===== src/rtl/unary_add_pkg.sv =====
`default_nettype none
// +-----------------------------------------------------------------------+
// | unary_add_pkg : shared types and helpers for the N-channel unary adder|
// | rev 1.0                                                               |
// +-----------------------------------------------------------------------+
package unary_add_pkg;

   typedef enum logic [1:0] {
      ACC  = 2'd0,
      EMIT = 2'd1,
      DONE = 2'd2
   } state_t;

   function automatic int sum_width(input int nch, input int maxlen);
      return $clog2(nch * maxlen + 1);
   endfunction

   // Adds with one spare carry bit so the clip never sees a wrapped value.
   function automatic logic [31:0] sat_add(input logic [31:0] a,
                                           input logic [31:0] b,
                                           input logic [31:0] limit);
      logic [32:0] s;
      s = {1'b0, a} + {1'b0, b};
      return (s > {1'b0, limit}) ? limit : s[31:0];
   endfunction

endpackage
`default_nettype wire


===== src/rtl/unary_popcount.sv =====
`default_nettype none
// +-----------------------------------------------------------------------+
// | unary_popcount : combinational count of set bits across all channels  |
// | rev 1.0                                                               |
// +-----------------------------------------------------------------------+
module unary_popcount #(
   parameter  int NCH = 2,
   localparam int PW  = $clog2(NCH + 1)
) (
   input  logic [NCH-1:0] din,
   output logic [PW-1:0]  count
);

   always_comb begin
      count = '0;
      for (int i = 0; i < NCH; i++) begin
         count = count + PW'(din[i]);
      end
   end

endmodule
`default_nettype wire


===== src/rtl/unary_add_nch.sv =====
`default_nettype none
// +-----------------------------------------------------------------------+
// | unary_add_nch : N-channel saturating unary adder with unary re-emission|
// | rev 1.0                                                               |
// +-----------------------------------------------------------------------+
module unary_add_nch
   import unary_add_pkg::*;
#(
   parameter  int NCH     = 2,
   parameter  int MAXLEN  = 15,
   parameter  int OUT_MAX = 30,
   localparam int SW      = sum_width(NCH, MAXLEN)
) (
   input  logic           clk,
   input  logic           rst_n,
   input  logic           en,
   input  logic           read_or_write,
   input  logic [NCH-1:0] din,
   output logic           dout,
   output logic           C,
   output logic [SW-1:0]  sum_o,
   output logic           done
);

   localparam int          PW        = $clog2(NCH + 1);
   localparam logic [31:0] ACC_MAX   = 32'((64'd1 << SW) - 64'd1);
   localparam logic [SW-1:0] OUT_MAX_W = SW'(OUT_MAX);

   state_t        state, state_n;
   logic [SW-1:0] acc, acc_n;
   logic [SW-1:0] rem, rem_n;
   logic          dout_n, c_n, done_n;
   logic [PW-1:0] pop;
   logic [SW-1:0] base;
   logic [SW-1:0] acc_sat;
   logic [SW-1:0] load;

   unary_popcount #(.NCH(NCH)) u_popcount (
      .din   (din),
      .count (pop)
   );

   // Leaving EMIT/DONE for a new frame starts from an empty sum.
   assign base    = (state == ACC) ? acc : '0;
   assign acc_sat = SW'(sat_add(32'(base), 32'(pop), ACC_MAX));
   assign load    = (acc > OUT_MAX_W) ? OUT_MAX_W : acc;
   assign sum_o   = acc;

   always_ff @(posedge clk or negedge rst_n) begin
      if (!rst_n) begin
         state <= ACC;
         acc   <= '0;
         rem   <= '0;
         dout  <= 1'b0;
         C     <= 1'b0;
         done  <= 1'b0;
      end else begin
         state <= state_n;
         acc   <= acc_n;
         rem   <= rem_n;
         dout  <= dout_n;
         C     <= c_n;
         done  <= done_n;
      end
   end

   always_comb begin
      state_n = state;
      acc_n   = acc;
      rem_n   = rem;
      dout_n  = dout;
      c_n     = C;
      done_n  = 1'b0;
      if (en) begin
         if (!read_or_write) begin
            state_n = ACC;
            acc_n   = acc_sat;
            c_n     = (acc_sat > OUT_MAX_W);
            rem_n   = '0;
            dout_n  = 1'b0;
         end else begin
            case (state)
               ACC: begin
                  if (load == '0) begin
                     state_n = DONE;
                     done_n  = 1'b1;
                     dout_n  = 1'b0;
                  end else begin
                     state_n = EMIT;
                     rem_n   = load;
                     dout_n  = 1'b1;
                  end
               end
               // rem counts the 1s still to show, including the one on dout now.
               EMIT: begin
                  if (rem == SW'(1)) begin
                     state_n = DONE;
                     rem_n   = '0;
                     dout_n  = 1'b0;
                     done_n  = 1'b1;
                  end else begin
                     rem_n  = rem - SW'(1);
                     dout_n = 1'b1;
                  end
               end
               DONE: begin
                  dout_n = 1'b0;
               end
               default: begin
                  state_n = ACC;
               end
            endcase
         end
      end
   end

endmodule
`default_nettype wire


===== config.mk =====
export PLATFORM = ihp-sg13g2
export DESIGN_NAME = unary_add_nch
export DESIGN_NICKNAME = d
export VERILOG_FILES = /design/src/rtl/unary_add_pkg.sv /design/src/rtl/unary_popcount.sv /design/src/rtl/unary_add_nch.sv
export SDC_FILE = /design/constraint.sdc
export NUM_CORES = 1
export LEC_CHECK = 0
export BUFFER_PORTS_ARGS = -buffer_cell sg13g2_buf_1
export CAP_MARGIN = 20
export CORE_MARGIN = 18
export CORE_UTILIZATION = 37
export DETAILED_ROUTE_END_ITERATION = 10
export GPL_ROUTABILITY_DRIVEN = 0
export GPL_TIMING_DRIVEN = 1
export HOLD_SLACK_MARGIN = 0.12
export SYNTH_ARGS = -nofsm -noshare
export SYNTH_HDL_FRONTEND = slang
export SYNTH_SLANG_ARGS = --single-unit

===== constraint.sdc =====
create_clock -name clk -period 1.7 [get_ports clk]
set_input_delay 0 -clock clk [delete_from_list [all_inputs] [get_ports clk]]
set_output_delay 0 -clock clk [all_outputs]
set_load 0.01 [all_outputs]

Word-level counts from Yosys, hierarchy flattened
Index checks and enable logic that the tools add are counted.
{"block": "word_totals", "wordCells": 47, "regBits": 15, "inputBits": 6, "output_inout_bits": 8}
{"block": "op_classes", "magnitude_cmp": 3, "n_reduce_logical": 6, "n_addsub": 3, "n_eq_ne": 8, "mux": 20, "bitwise": 1}
{"op": "5-bit 2-to-1 mux", "count": 6}
{"op": "5-bit > comparator (second input constant)", "count": 2}
{"op": "5-bit one-hot mux with 2 select lines", "count": 1}
{"op": "1-bit 2-to-1 mux", "count": 7}
{"op": "5-bit by 2-bit adder with 6-bit output", "count": 1}
{"op": "6-bit by 5-bit > comparator with 1-bit output (second input constant)", "count": 1}
{"op": "2-bit 2-to-1 mux", "count": 3}
{"op": "3-bit != test (second input constant)", "count": 2}
{"op": "2-bit one-hot mux with 3 select lines", "count": 1}
{"op": "3-bit AND reduction", "count": 2}
{"op": "5-bit by 1-bit == test with 1-bit output (second input constant)", "count": 1}
{"op": "5-bit logical NOT", "count": 1}
{"op": "5-bit by 1-bit subtractor with 5-bit output (second input constant)", "count": 1}
{"op": "4-bit by 1-bit != test with 1-bit output (second input constant)", "count": 1}
{"op": "2-bit AND reduction", "count": 2}
{"op": "3-bit by 1-bit != test with 1-bit output (second input constant)", "count": 1}
{"op": "1-bit one-hot mux with 3 select lines", "count": 1}
{"op": "1-bit by 1-bit adder with 2-bit output", "count": 1}
{"op": "2-bit by 1-bit == test with 1-bit output (second input constant)", "count": 1}
{"op": "2-bit == test (second input constant)", "count": 1}
{"op": "2-bit logical NOT", "count": 1}
{"op": "2-bit != test (second input constant)", "count": 1}
{"op": "1-bit one-hot mux with 2 select lines", "count": 1}
{"op": "1-bit NOT", "count": 1}

Logic depth before layout (Yosys ltp)
Gate-level depths: netlist of run 1.
{"block": "depth", "depth_word": 7, "depth_mapped": 6, "ltp_nobuf": 5}

Modules after synthesis
From an unflattened synthesis of run 1, not the netlist that was laid out.
{"block": "unflattened", "cells_unflattened": 145, "area_unflattened_um2": 1959.3}
{"mod": "unary_add_nch", "instances": 1, "seq_area_each_um2": 734.8, "area_each_um2": 1935.7, "cells_per_inst": 143}
{"mod": "unary_popcount", "instances": 1, "seq_area_each_um2": 0.0, "area_each_um2": 23.6, "cells_per_inst": 2}

Least setup slack after synthesis of run 1
OpenSTA, ideal clock, no wires.
{"block": "synth_path", "path_kind": "reg-to-reg", "from": "register acc[3], in the netlist sum_o[3]", "to": "register rem[4]", "setup_slack_ps": 825, "stages_incl_launch_ff": 6, "required_ps": 1583, "setup_ps": 117, "n_path_buf": 0, "arrival_time_ps": 759, "period_less_slack_ps": 875, "cell_sequence": "dfrbpq_1 nor3_2 a21oi_1 nand2b_1 o21ai_1 a21o_1"}
{"block": "synth_between", "elab_chain_len": 5, "word_cells_on_any_way": 8, "classes_between": "order compare: 1; eq/ne: 1; mux: 4; reduce/logical: 2"}
{"element": "from (decl)", "line": "unary_add_nch.sv:30", "rtl": "logic [SW-1:0] acc, acc_n;"}
{"element": "from (signal assigned)", "line": "unary_add_nch.sv:59", "rtl": "acc <= acc_n;"}
{"element": "5-bit > comparator", "line": "unary_add_nch.sv:46", "rtl": "assign load = (acc > OUT_MAX_W) ? OUT_MAX_W : acc;"}
{"element": "5-bit 2-to-1 mux *", "line": "unary_add_nch.sv:46"}
{"element": "5-bit logical NOT or 5-bit 2-to-1 mux (tied branches)", "line": "unary_add_nch.sv:84", "rtl": "if (load == '0) begin"}
{"element": "3-bit != test (no source line) or 5-bit one-hot mux with 2 select lines (tied branches)"}
{"element": "3-bit AND reduction (no source line) or 5-bit 2-to-1 mux (tied branches)"}
{"element": "to (signal assigned)", "line": "unary_add_nch.sv:60", "rtl": "rem <= rem_n;"}
{"element": "to (decl)", "line": "unary_add_nch.sv:31", "rtl": "logic [SW-1:0] rem, rem_n;"}
Mark *: on every way between the ends. The rest lies on a longest branch, timed or not. The select of a mux whose other input is x is not followed.
A chain may end at the register's enable or synchronous reset.

Final worst setup path of run 1
{"block": "layout_path", "from": "register rem[2]", "to": "register state[1]"}
{"block": "layout_between", "elab_chain_len": 3}
{"element": "5-bit by 1-bit == test with 1-bit output", "line": "unary_add_nch.sv:96", "rtl": "if (rem == SW'(1)) begin"}
{"element": "3-bit != test (no source line)"}
{"element": "3-bit AND reduction (no source line)"}
{"element": "to (signal assigned)", "line": "unary_add_nch.sv:58", "rtl": "state <= state_n;"}
{"element": "to (decl)", "line": "unary_add_nch.sv:29", "rtl": "state_t state, state_n;"}
Every way passes these cells.

==> impl_metrics.toml, run 1 <==
[outcome]
result_of_the_run = "complete, no violations"

[die]
fp.dieW_um = 106
number_of_well_taps = 0
ioPinCount = 14
initial_core_util_pct = 38.2
fp.dieArea_um2 = 11200
floorplan.core_area_um2 = 4700
floorplan.die.height_um = 106
floorplan.rows = 18

[logic_synthesis]
synthDominantCellAreaShare_pct = 41.0
synthTopCellsByArea = "dfrbpq_1 41%, a21oi_1 7.6%, o21ai_1 6.6%"
postSynthRegisterBits = 15
ys_warn_count = 1
synth.lib_cells_used.distinct = 31
fraction_of_the_yosys_area_taken_by_sequential_cells_pct = 41.0
synthesis.instances = 120
synth_top_area_cell = "dfrbpq_1"
synth.avg_cell_area_um2 = 15.0
synth_flop_cell = "dfrbpq_1"
syn-num-nets = 126
synth_area_um2 = 1790

[global_route]
global_route.usage.total_pct = 4.81
global_route_wire_length_before_repair_mm = 5.73
globalRoute.totalOverflow = 0
grt_pass1_vias = 959
grt_start_max_net_pins = 9
antenna_found_initial = 0

[route]
viasPerCell = 6.53
route.detailed.drc = 0
antenna_left = 0
initialDrtViolationCount = 91
post_drt_wl_per_cell_um = 23.5
postRouteWirelength_mm = 3.39
drt_first_pass_iters = 4
detailroute.via_count = 940

[setup_path]
reg2reg_depth = 6
cpMaxStageDelayCell = "dlygate4sd3_1"
critical_path_arrival_ps = 1440
critical_path.top_delay_family = "simple AND/OR/NAND/NOR gates"
worst_setup_path_start_kind = "flip-flop"
critical-path-max-stage-delay_ps = 390
worst_ep_required_time_ps = 1760
timing.setup.critical_path_class = "reg -> reg"
worstSetupEndpointType = "flip-flop"
critical_path.cell_chain = "nor4_1 > nand2b_1 > o21ai_1 > nand3_1 > dlygate4sd3_1 > o21ai_1"
cell_mode_on_critical_path = "o21ai_1"
path_buf_inv = 1
worstSetupPathDepth = 6
critical_path_peak_fanout = 7

[finish]
finalNetCount = 151
multi_input_comb_area_um2 = 940
seqCellArea_um2 = 735
area_growth_syn_to_layout_pct = 8.49
final_layout_size_suffix_gt1_share_pct = 9.72
final_area_um2 = 1950
n_fill_cell = 318
post-route-util_pct = 41.4
antenna-diode-count = 0

[sta]
rsz0062_at_grt = "no"
setup_viol = 0
fanout_violations = 0
setup_slack_ps = 313
min_period_over_period_pct = 81.6
slew_headroom_pct = 90.8
number_of_pins_with_negative_max_slew_slack_in_the_final_report = 0
maxClockFrequency_mhz = 721
report.final.hold_viol_count = 0
min_period_ps = 1390
final.setup.tns_ps = 0
fin_worst_hold_slack_ps = 159
worst_pin_slew_ps = 231
worst_setup_skew_after_layout_ps = 7.87

[cts]
cts_buffers = 5
tritoncts_clock_tree = "done"
cts_hold_buffers = 3
tritoncts_num_sinks = 15
cts.clk_slew.worst_paths_ps = 50
htree_num_levels = 2
ctsRootBufferMaster = "buf_2"
insertion_delay_ps = 190
clockBufferDepth = 2
post_cts_resized = 0
cts_setup_buffers = 0

[placement]
placement.cell_area_um2 = 1850
io_buffers = 13
detailedPlacementHpwl_mm = 2.57
dp_slack_ps = 624

[pwr]
max-vdd-ir-drop_mv = 6.53
power_per_cell_area_nw_per_um2 = 737
power_leakage_nw = 176

[hold_path]
hold_path.class = "in -> async"

[job]
max-cap-violations = 0
state kept, by name, summed over array words and instances, names as in the netlist:
| register | flops |
|---|---|
| rem | 5 |
| sum_o | 5 |
| state | 2 |
| C | 1 |
| done | 1 |
| dout | 1 |
path summary, 6_finish.rpt:
| kind | from | to | slack (ps) |
|---|---|---|---|
| setup / recovery | rem[2]$_DFFE_PN0P_ | state[1]$_DFFE_PN0P_ | 310 |
| hold / removal | rst_n | sum_o[2]$_DFFE_PN0P_ | 160 |
| setup reg to reg | rem[2]$_DFFE_PN0P_ | state[1]$_DFFE_PN0P_ | 310 |
| hold reg to reg | dout$_DFFE_PN0P_ | dout$_DFFE_PN0P_ | 290 |
| max in group asynchronous | rst_n | rem[3]$_DFFE_PN0P_ | 1240 |
| min in group clk | din[0] | C$_DFFE_PN0P_ | 230 |
cells in the mapped netlist, types with 2 or more instances:
cell / n
a21o_1: 5
a21oi_1: 15
a22oi_1: 3
and2_1: 3
buf_8: 3
dfrbpq_1: 15
inv_1: 5
nand2_1: 7
nand2b_1: 7
nand3_1: 8
nand3b_1: 2
nand4_1: 3
nor2_1: 9
nor3_1: 3
nor3_2: 3
o21ai_1: 13
xnor2_1: 2
through the flow:
step	total power, W	cells
6_report	0.00143	144
5_1_grt	0.00154	144
4_1_cts	0.00144	144
3_5_place_dp	0.00129	135
3_3_place_gp	0.00128	135
2_1_floorplan	0.00119	120
logic make-up (layout without fill, tap and decap cells):
family / after synthesis / count (layout) / synth area share, %
buffers and inverters: 10 / 34 / 6.67
AND/OR/NAND/NOR: 55 / 55 / 29.4
AO/OA/AOI/OAI: 37 / 37 / 20.3
multiplexers: 1 / 1 / 1.01
flip-flops: 15 / 15 / 41.0
XOR/XNOR: 2 / 2 / 1.62
worst register-to-register path: cells and delay by family, from the launching register on:
family / cells / stage delay, ps
flip-flops: 1 / 230
buffers and inverters: 1 / 390
AO/OA/AOI/OAI: 2 / 160
AND/OR/NAND/NOR: 3 / 490
layout by cell type, fill, tap and decap left out, types with 6 or more instances in the layout:
master and n:
dfrbpq_1 15, inv_1 6, a21oi_1 15, o21ai_1 13
nand3_1 8, buf_1 19, nor2_1 9, nand2b_1 7
nand2_1 7
metal layers:
metal / share of wire [%] / up-vias / global-route usage [%] / wire (um)
Metal1: - / 484 / - / -
Metal4: 3.9 / 0 / 0 / 131
Metal2: 54 / 433 / 13.4 / 1850
Metal5: 0 / - / 0 / 0
Metal3: 42 / 23 / 6.72 / 1410
report_power, final:
| part | switching [W] | internal (W) |
|---|---|---|
| registers | 0.0000868 | 0.000650 |
| clock network | 0.0000797 | 0.0000598 |
| logic | 0.000317 | 0.000241 |
area by class of cell:
type | instances | area share (%)
timing repair buffer | 22 | 9.60
multi-input combinational | 95 | 48.3
clock buffer | 5 | 2.33
inverter | 6 | 1.77
clock inverter | 1 | 0.280
sequential | 15 | 37.7
Power figures use the tool's default switching activity.
==> run 2, diff against run 1 <==
Settings changed: ABC_AREA set to 1.
Clock period 1.7 ns to 1.3 ns, I/O delays scaled along.
==> run 2 against run 1 <==
Effect of this change: worst setup slack got worse by 170 ps; hold slack got worse by 10 ps; count of clock-buffer cells in the layout did not move; synthesized area is 6.0% lower; die area decreased by 4.0%; critical path depth up 2; fmax up 20%; wire length down 7.8%; combinational power is 45% higher; sequential share of layout area is 0.058 points higher; critical path type unchanged; critical endpoint is now sum_o[4]$_DFFE_PN0P_; highest routed layer unchanged.
==> impl_metrics.toml, run 2 <==
[global_route]
grt_start_max_net_pins = 9
global_route.usage.total_pct = 4.49
antenna_found_initial = 0
global_route_wire_length_before_repair_mm = 5.24
grt_pass1_vias = 927
globalRoute.totalOverflow = 0

[pwr]
max-vdd-ir-drop_mv = 9.52
intPower_w = 0.00128
power_per_cell_area_nw_per_um2 = 1020
net-switching-power_w = 0.000707
swShare_pct = 35.6
pwr-share-seq_pct = 49.9
power_leakage_nw = 151
combPwrFrac_pct = 40.9
share_clk_of_total_power_pct = 9.2

[route]
drt_first_pass_iters = 4
postRouteWirelength_mm = 3.13
dr_wl_metal4_um = 79
wl_metal3_mm = 1.32
post_drt_wl_per_cell_um = 19.7
detailroute.via_count = 901
initialDrtViolationCount = 94
routedLengthmetal2_mm = 1.73
antenna_left = 0
route.detailed.drc = 0
viasPerCell = 5.67

[cts]
clockBufferDepth = 2
cts.clk_slew.worst_paths_ps = 50
tritoncts_clock_tree = "done"
insertion_delay_ps = 190
htree_num_levels = 2
cts_buffers = 5
tritoncts_num_sinks = 15
ctsRootBufferMaster = "buf_2"

[logic_synthesis]
fraction_of_the_yosys_area_taken_by_sequential_cells_pct = 43.5
ys_warn_count = 1
synthesis.instances = 128
synth.lib_cells_used.distinct = 21
synth_common_cells = "21 x nand2_1, 19 x inv_1, 16 x nor2_1"
synth_area_um2 = 1690
postSynthRegisterBits = 15
synthTopCellsByArea = "dfrbpq_1 44%, nand2_1 9.0%, o21ai_1 7.5%"
synth.avg_cell_area_um2 = 13.2
syn-num-nets = 134
library_cell_with_the_highest_instance_count_after_synthesis = "nand2_1"
synth_top_area_cell = "dfrbpq_1"
synth_flop_cell = "dfrbpq_1"
synthDominantCellAreaShare_pct = 43.5

[placement]
placedCellCount = 146
dp_slack_ps = 97.0
io_buffers = 13
detailedPlacementHpwl_mm = 2.32

[sta]
maxClockFrequency_mhz = 864
setup_viol = 0
worst_pin_slew_ps = 260
fanout_violations = 0
worst_setup_skew_after_layout_ps = 5.88
setup_slack_ps = 143
min_period_over_period_pct = 89.0
min_period_ps = 1160
rsz0062_at_grt = "no"
number_of_pins_with_negative_max_slew_slack_in_the_final_report = 0
final.setup.tns_ps = 0
report.final.hold_viol_count = 0
slew_headroom_pct = 89.6

[setup_path]
critical_path.cell_chain = "nor2_2 > nand2_2 > nor2_2 > a21oi_2 > nor2b_2 > nand3_1 > buf_1 > o21ai_1"
cell_mode_on_critical_path = "nor2_2"
critical-path-max-stage-delay_ps = 210
reg2reg_from = "state[1]$_DFFE_PN0P_"
crit-reg2reg-capture = "sum_o[4]$_DFFE_PN0P_"
worst_ep_required_time_ps = 1350
timing.setup.critical_path_class = "reg -> reg"
critical_path_peak_fanout = 6
worstSetupEndpointType = "flip-flop"
r2r_setup_slack_ps = 140
reg2reg_depth = 8
cpMaxStageDelayCell = "dfrbpq_2"
worst_setup_path_start_kind = "flip-flop"
critical_path_arrival_ps = 1210

[finish]
n_fill_cell = 288
area_growth_syn_to_layout_pct = 15.5
seqCellArea_um2 = 737
multi_input_comb_area_um2 = 842
instances_no_fill = 159
antenna-diode-count = 0
finalNetCount = 166
leading_cell_type_in_the_layout_fill_and_taps_excluded = "buf_1"
layout.cells.most_common_list = "22 x buf_1, 21 x nand2_1, 20 x inv_1, 16 x nor2_1"
final_layout_size_suffix_gt1_share_pct = 9.43

[die]
initial_core_util_pct = 39.1
fp.dieW_um = 104
fp.dieArea_um2 = 10700
ioPinCount = 14
floorplan.core_area_um2 = 4320
floorplan.die.height_um = 104
floorplan.rows = 17
number_of_well_taps = 0

[outcome]
result_of_the_run = "complete, no violations"

[job]
max-cap-violations = 0

[hold_path]
hold_path.class = "in -> async"
==> run 2: cell types whose count changed after synthesis, moves of 2 or more <==
cell / before / now
a21oi_1: 15 / 6
a22oi_1: 3 / 1
nand2b_1: 7 / 2
buf_8: 3 / 0
a21o_1: 5 / 0
nand2_1: 7 / 21
nor3_2: 3 / 0
nor2_2: 1 / 4
and2_1: 3 / 0
nor2_1: 9 / 16
inv_1: 5 / 19
==> run 2: timing repair <==
item | 4_1_cts | 5_1_grt
endpoints found under the setup margin | 0 | 5
setup buffers | 0 | 4
hold endpoints to repair | 4 | 0
hold buffers | 3 | 0
gates resized for setup | 0 | 1
==> run 2: layer usage <==
metal / track usage, % / part of all wire [%] / vias up
Metal5: 0 / 0 / -
Metal4: 0 / 2.5 / 0
Metal3: 6.66 / 42 / 16
Metal2: 12.0 / 55 / 396
Metal1: - / - / 489
==> run 2: power by group through the flow <==
stage               logic (W)  registers, W  clock network [W]
floorplan            0.000547       0.00100                  0
global placement     0.000769      0.000990                  0
detailed placement   0.000767      0.000999                  0
CTS                  0.000782      0.000991           0.000189
global route         0.000927       0.00101           0.000214
finish               0.000811      0.000990           0.000184
==> run 2: cell type report <==
type / instances / area share (%)
Inverter: 20 / 5.68
Sequential cell: 15 / 37.8
Multi-Input combinational cell: 93 / 43.2
Clock inverter: 1 / 0.279
Clock buffer: 5 / 2.33
Timing Repair Buffer: 25 / 10.7
==> run 2: how the worst max path moves through the flow <==
stage	startpoint	cells after the start	to
6_report	state[1]$_DFFE_PN0P_	8	sum_o[4]$_DFFE_PN0P_
5_1_grt	state[1]$_DFFE_PN0P_	9	C$_DFFE_PN0P_
4_1_cts	state[1]$_DFFE_PN0P_	10	C$_DFFE_PN0P_
3_5_place_dp	state[1]$_DFFE_PN0P_	10	C$_DFFE_PN0P_
3_3_place_gp	state[1]$_DFFE_PN0P_	10	C$_DFFE_PN0P_
2_1_floorplan	state[1]$_DFFE_PN0P_	10	C$_DFFE_PN0P_
==> run 2: cell families after synthesis <==
family,synth area share (%)
xor+xnor,2.58
compound gates,12.3
simple gates,34.0
mux,1.08
buf+inv,6.56
flops,43.5
==> run 2: worst max-delay path: cells and delay by family, from the launching register on <==
family                 cells  cell delay, ps
AND/OR/NAND/NOR            5             540
flip-flops                 1             210
AO/OA/AOI/OAI              2             160
buffers and inverters      1             110
==> run 2: metrics by stage <==
stage               util [%]  instance area [um^2]  total power [W]  hold slack [ps]
CTS                     44.4                  1920          0.00196              161
detailed placement      42.1                  1820          0.00177              235
floorplan                  -                  1690          0.00155             97.0
global route            45.1                  1950          0.00215              156
global placement        42.1                  1820          0.00176              238
finish                  45.1                  1950          0.00198              149
==> run 3, diff against run 2 <==
Settings changed: HOLD_SLACK_MARGIN 0.12 to unset, SETUP_SLACK_MARGIN set to 0.2.
==> run 3 against run 2 <==
Effect of this change: clock skew shrank 0.93 ps; wire length grew 5.3%; fmax grew 3.1%; critical path depth grew 3; combinational power grew 17%; sequential share of layout area shrank 1.5 points; non-clock buffer count grew 8; via count grew 7.4%; critical endpoint is now C$_DFFE_PN0P_; highest routed layer unchanged.
==> impl_metrics.toml, run 3 (synthesized netlist as in run 2, its figures left out) <==
[outcome]
result_of_the_run = "complete, no violations"

[die]
floorplan.rows = 17
initial_core_util_pct = 39.1
floorplan.die.height_um = 104
floorplan.core_area_um2 = 4320
fp.dieW_um = 104
ioPinCount = 14
fp.dieArea_um2 = 10700
number_of_well_taps = 0

[finish]
seqCellArea_um2 = 744
final_area_um2 = 2050
n_fill_cell = 284
finalNetCount = 174
layout.cells.most_common_list = "29 x buf_1, 18 x inv_1, 16 x nand2_1, 14 x o21ai_1, 13 x nor2_1"
antenna-diode-count = 0
multi_input_comb_area_um2 = 876
leading_cell_type_in_the_layout_fill_and_taps_excluded = "buf_1"
area_growth_syn_to_layout_pct = 21.3
final_layout_size_suffix_gt1_share_pct = 20.4

[global_route]
antenna_found_initial = 0
global_route.usage.total_pct = 4.68
grt_pass1_vias = 943
global_route_wire_length_before_repair_mm = 5.50
grt_start_max_net_pins = 9
globalRoute.totalOverflow = 0

[placement]
io_buffers = 13
placement.cell_area_um2 = 1820
detailedPlacementHpwl_mm = 2.32

[sta]
report.final.hold_viol_count = 0
slew_headroom_pct = 90.4
worst_setup_skew_after_layout_ps = 4.95
rsz0062_at_grt = "yes"
min_period_over_period_pct = 86.3
maxClockFrequency_mhz = 891
number_of_pins_with_negative_max_slew_slack_in_the_final_report = 0
final.setup.tns_ps = 0
worst_pin_slew_ps = 241
min_period_ps = 1120
fanout_violations = 0
setup_viol = 0

[cts]
cts.clk_slew.worst_paths_ps = 50
ctsRootBufferMaster = "buf_2"
cts_buffers = 5
htree_num_levels = 2
insertion_delay_ps = 180
tritoncts_num_sinks = 15
tritoncts_clock_tree = "done"
clockBufferDepth = 2

[setup_path]
crit-reg2reg-capture = "C$_DFFE_PN0P_"
worst_setup_path_start_kind = "flip-flop"
critical_path_peak_fanout = 4
worstSetupEndpointType = "flip-flop"
reg2reg_from = "state[1]$_DFFE_PN0P_"
r2r_setup_slack_ps = 180
timing.setup.critical_path_class = "reg -> reg"
critical_path_arrival_ps = 1200
worst_ep_required_time_ps = 1380
reg2reg_depth = 11

[route]
viasPerCell = 5.80
postRouteWirelength_mm = 3.29
antenna_left = 0
drt_first_pass_iters = 4
initialDrtViolationCount = 98
route.detailed.drc = 0
post_drt_wl_per_cell_um = 19.7
detailroute.via_count = 968

[pwr]
power_leakage_nw = 145
max-vdd-ir-drop_mv = 8.12
power_per_cell_area_nw_per_um2 = 1040

[hold_path]
hold_path.class = "in -> reg"
hold_path_end = "state[0]$_DFFE_PN0P_"
hold_start = "read_or_write"
worstHoldPathCells = 3

[job]
max-cap-violations = 0
## run 3: cell types whose count changed in the layout (fill, tap and decap cells not counted), sizes merged
| cell | delta |
|---|---|
| dlygate4sd3 | -3 |
| buf | +11 |
## run 3: where the power goes
part	switching [W]	internal, W
Clock	0.000102	0.0000782
Sequential	0.0000987	0.000895
Combinational	0.000559	0.000393
## run 3: worst max-delay path by stage
| stage | from | endpoint | slack [ps] | cells after the start |
|---|---|---|---|---|
| 3_3_place_gp | state[1]$_DFFE_PN0P_ | C$_DFFE_PN0P_ | 130 | 10 |
| 3_5_place_dp | state[1]$_DFFE_PN0P_ | C$_DFFE_PN0P_ | 100 | 10 |
| 2_1_floorplan | state[1]$_DFFE_PN0P_ | C$_DFFE_PN0P_ | 270 | 10 |
| 4_1_cts | state[0]$_DFFE_PN0P_ | sum_o[1]$_DFFE_PN0P_ | 190 | 9 |
| 6_report | state[1]$_DFFE_PN0P_ | C$_DFFE_PN0P_ | 180 | 11 |
| 5_1_grt | state[1]$_DFFE_PN0P_ | sum_o[4]$_DFFE_PN0P_ | 80 | 9 |
## run 3: layout make-up
class / count / share of cell area (%)
multi-input combinational: 93 / 42.8
sequential: 15 / 36.3
inverter: 20 / 5.59
timing repair buffer: 33 / 12.8
clock inverter: 1 / 0.266
clock buffer: 5 / 2.22
## run 3: critical path, cell delays in order, from the launching register on
cell,delay (ps)
dfrbpq_2,190
nor2_2,110
nand2_2,90
nor2_2,70
a21oi_2,50
nor2b_2,90
nand3_1,120
buf_2,120
nand2_2,50
nor2b_1,40
nor2_1,60
nor2b_1,30
## run 3: metrics by stage
stage	setup slack (ps)	total power, W	hold WS, ps	cells	utilization [%]
2_1_floorplan	270	0.00155	97.0	128	-
3_3_place_gp	128	0.00176	238	146	42.1
3_5_place_dp	97.0	0.00177	235	146	42.1
4_1_cts	194	0.00203	49.4	161	45.2
5_1_grt	78.8	0.00230	52.7	167	47.4
6_report	178	0.00213	54.2	167	47.4
## run 3: repair_timing
action | 4_1_cts | 5_1_grt
pin swaps | 2 | 5
setup buffers | 9 | 6
endpoints found under the setup margin | 6 | 14
hold buffers | 0 | 0
gates resized for setup | 5 | 15
## run 3: routing by layer
layer / track usage, % / wire, um / up-vias / share of wire [%]
Metal1: - / - / 506 / -
Metal2: 12.9 / 1760 / 428 / 54
Metal3: 6.66 / 1320 / 34 / 40
Metal4: 0 / 212 / 0 / 6.4
Metal5: 0 / 0 / - / 0
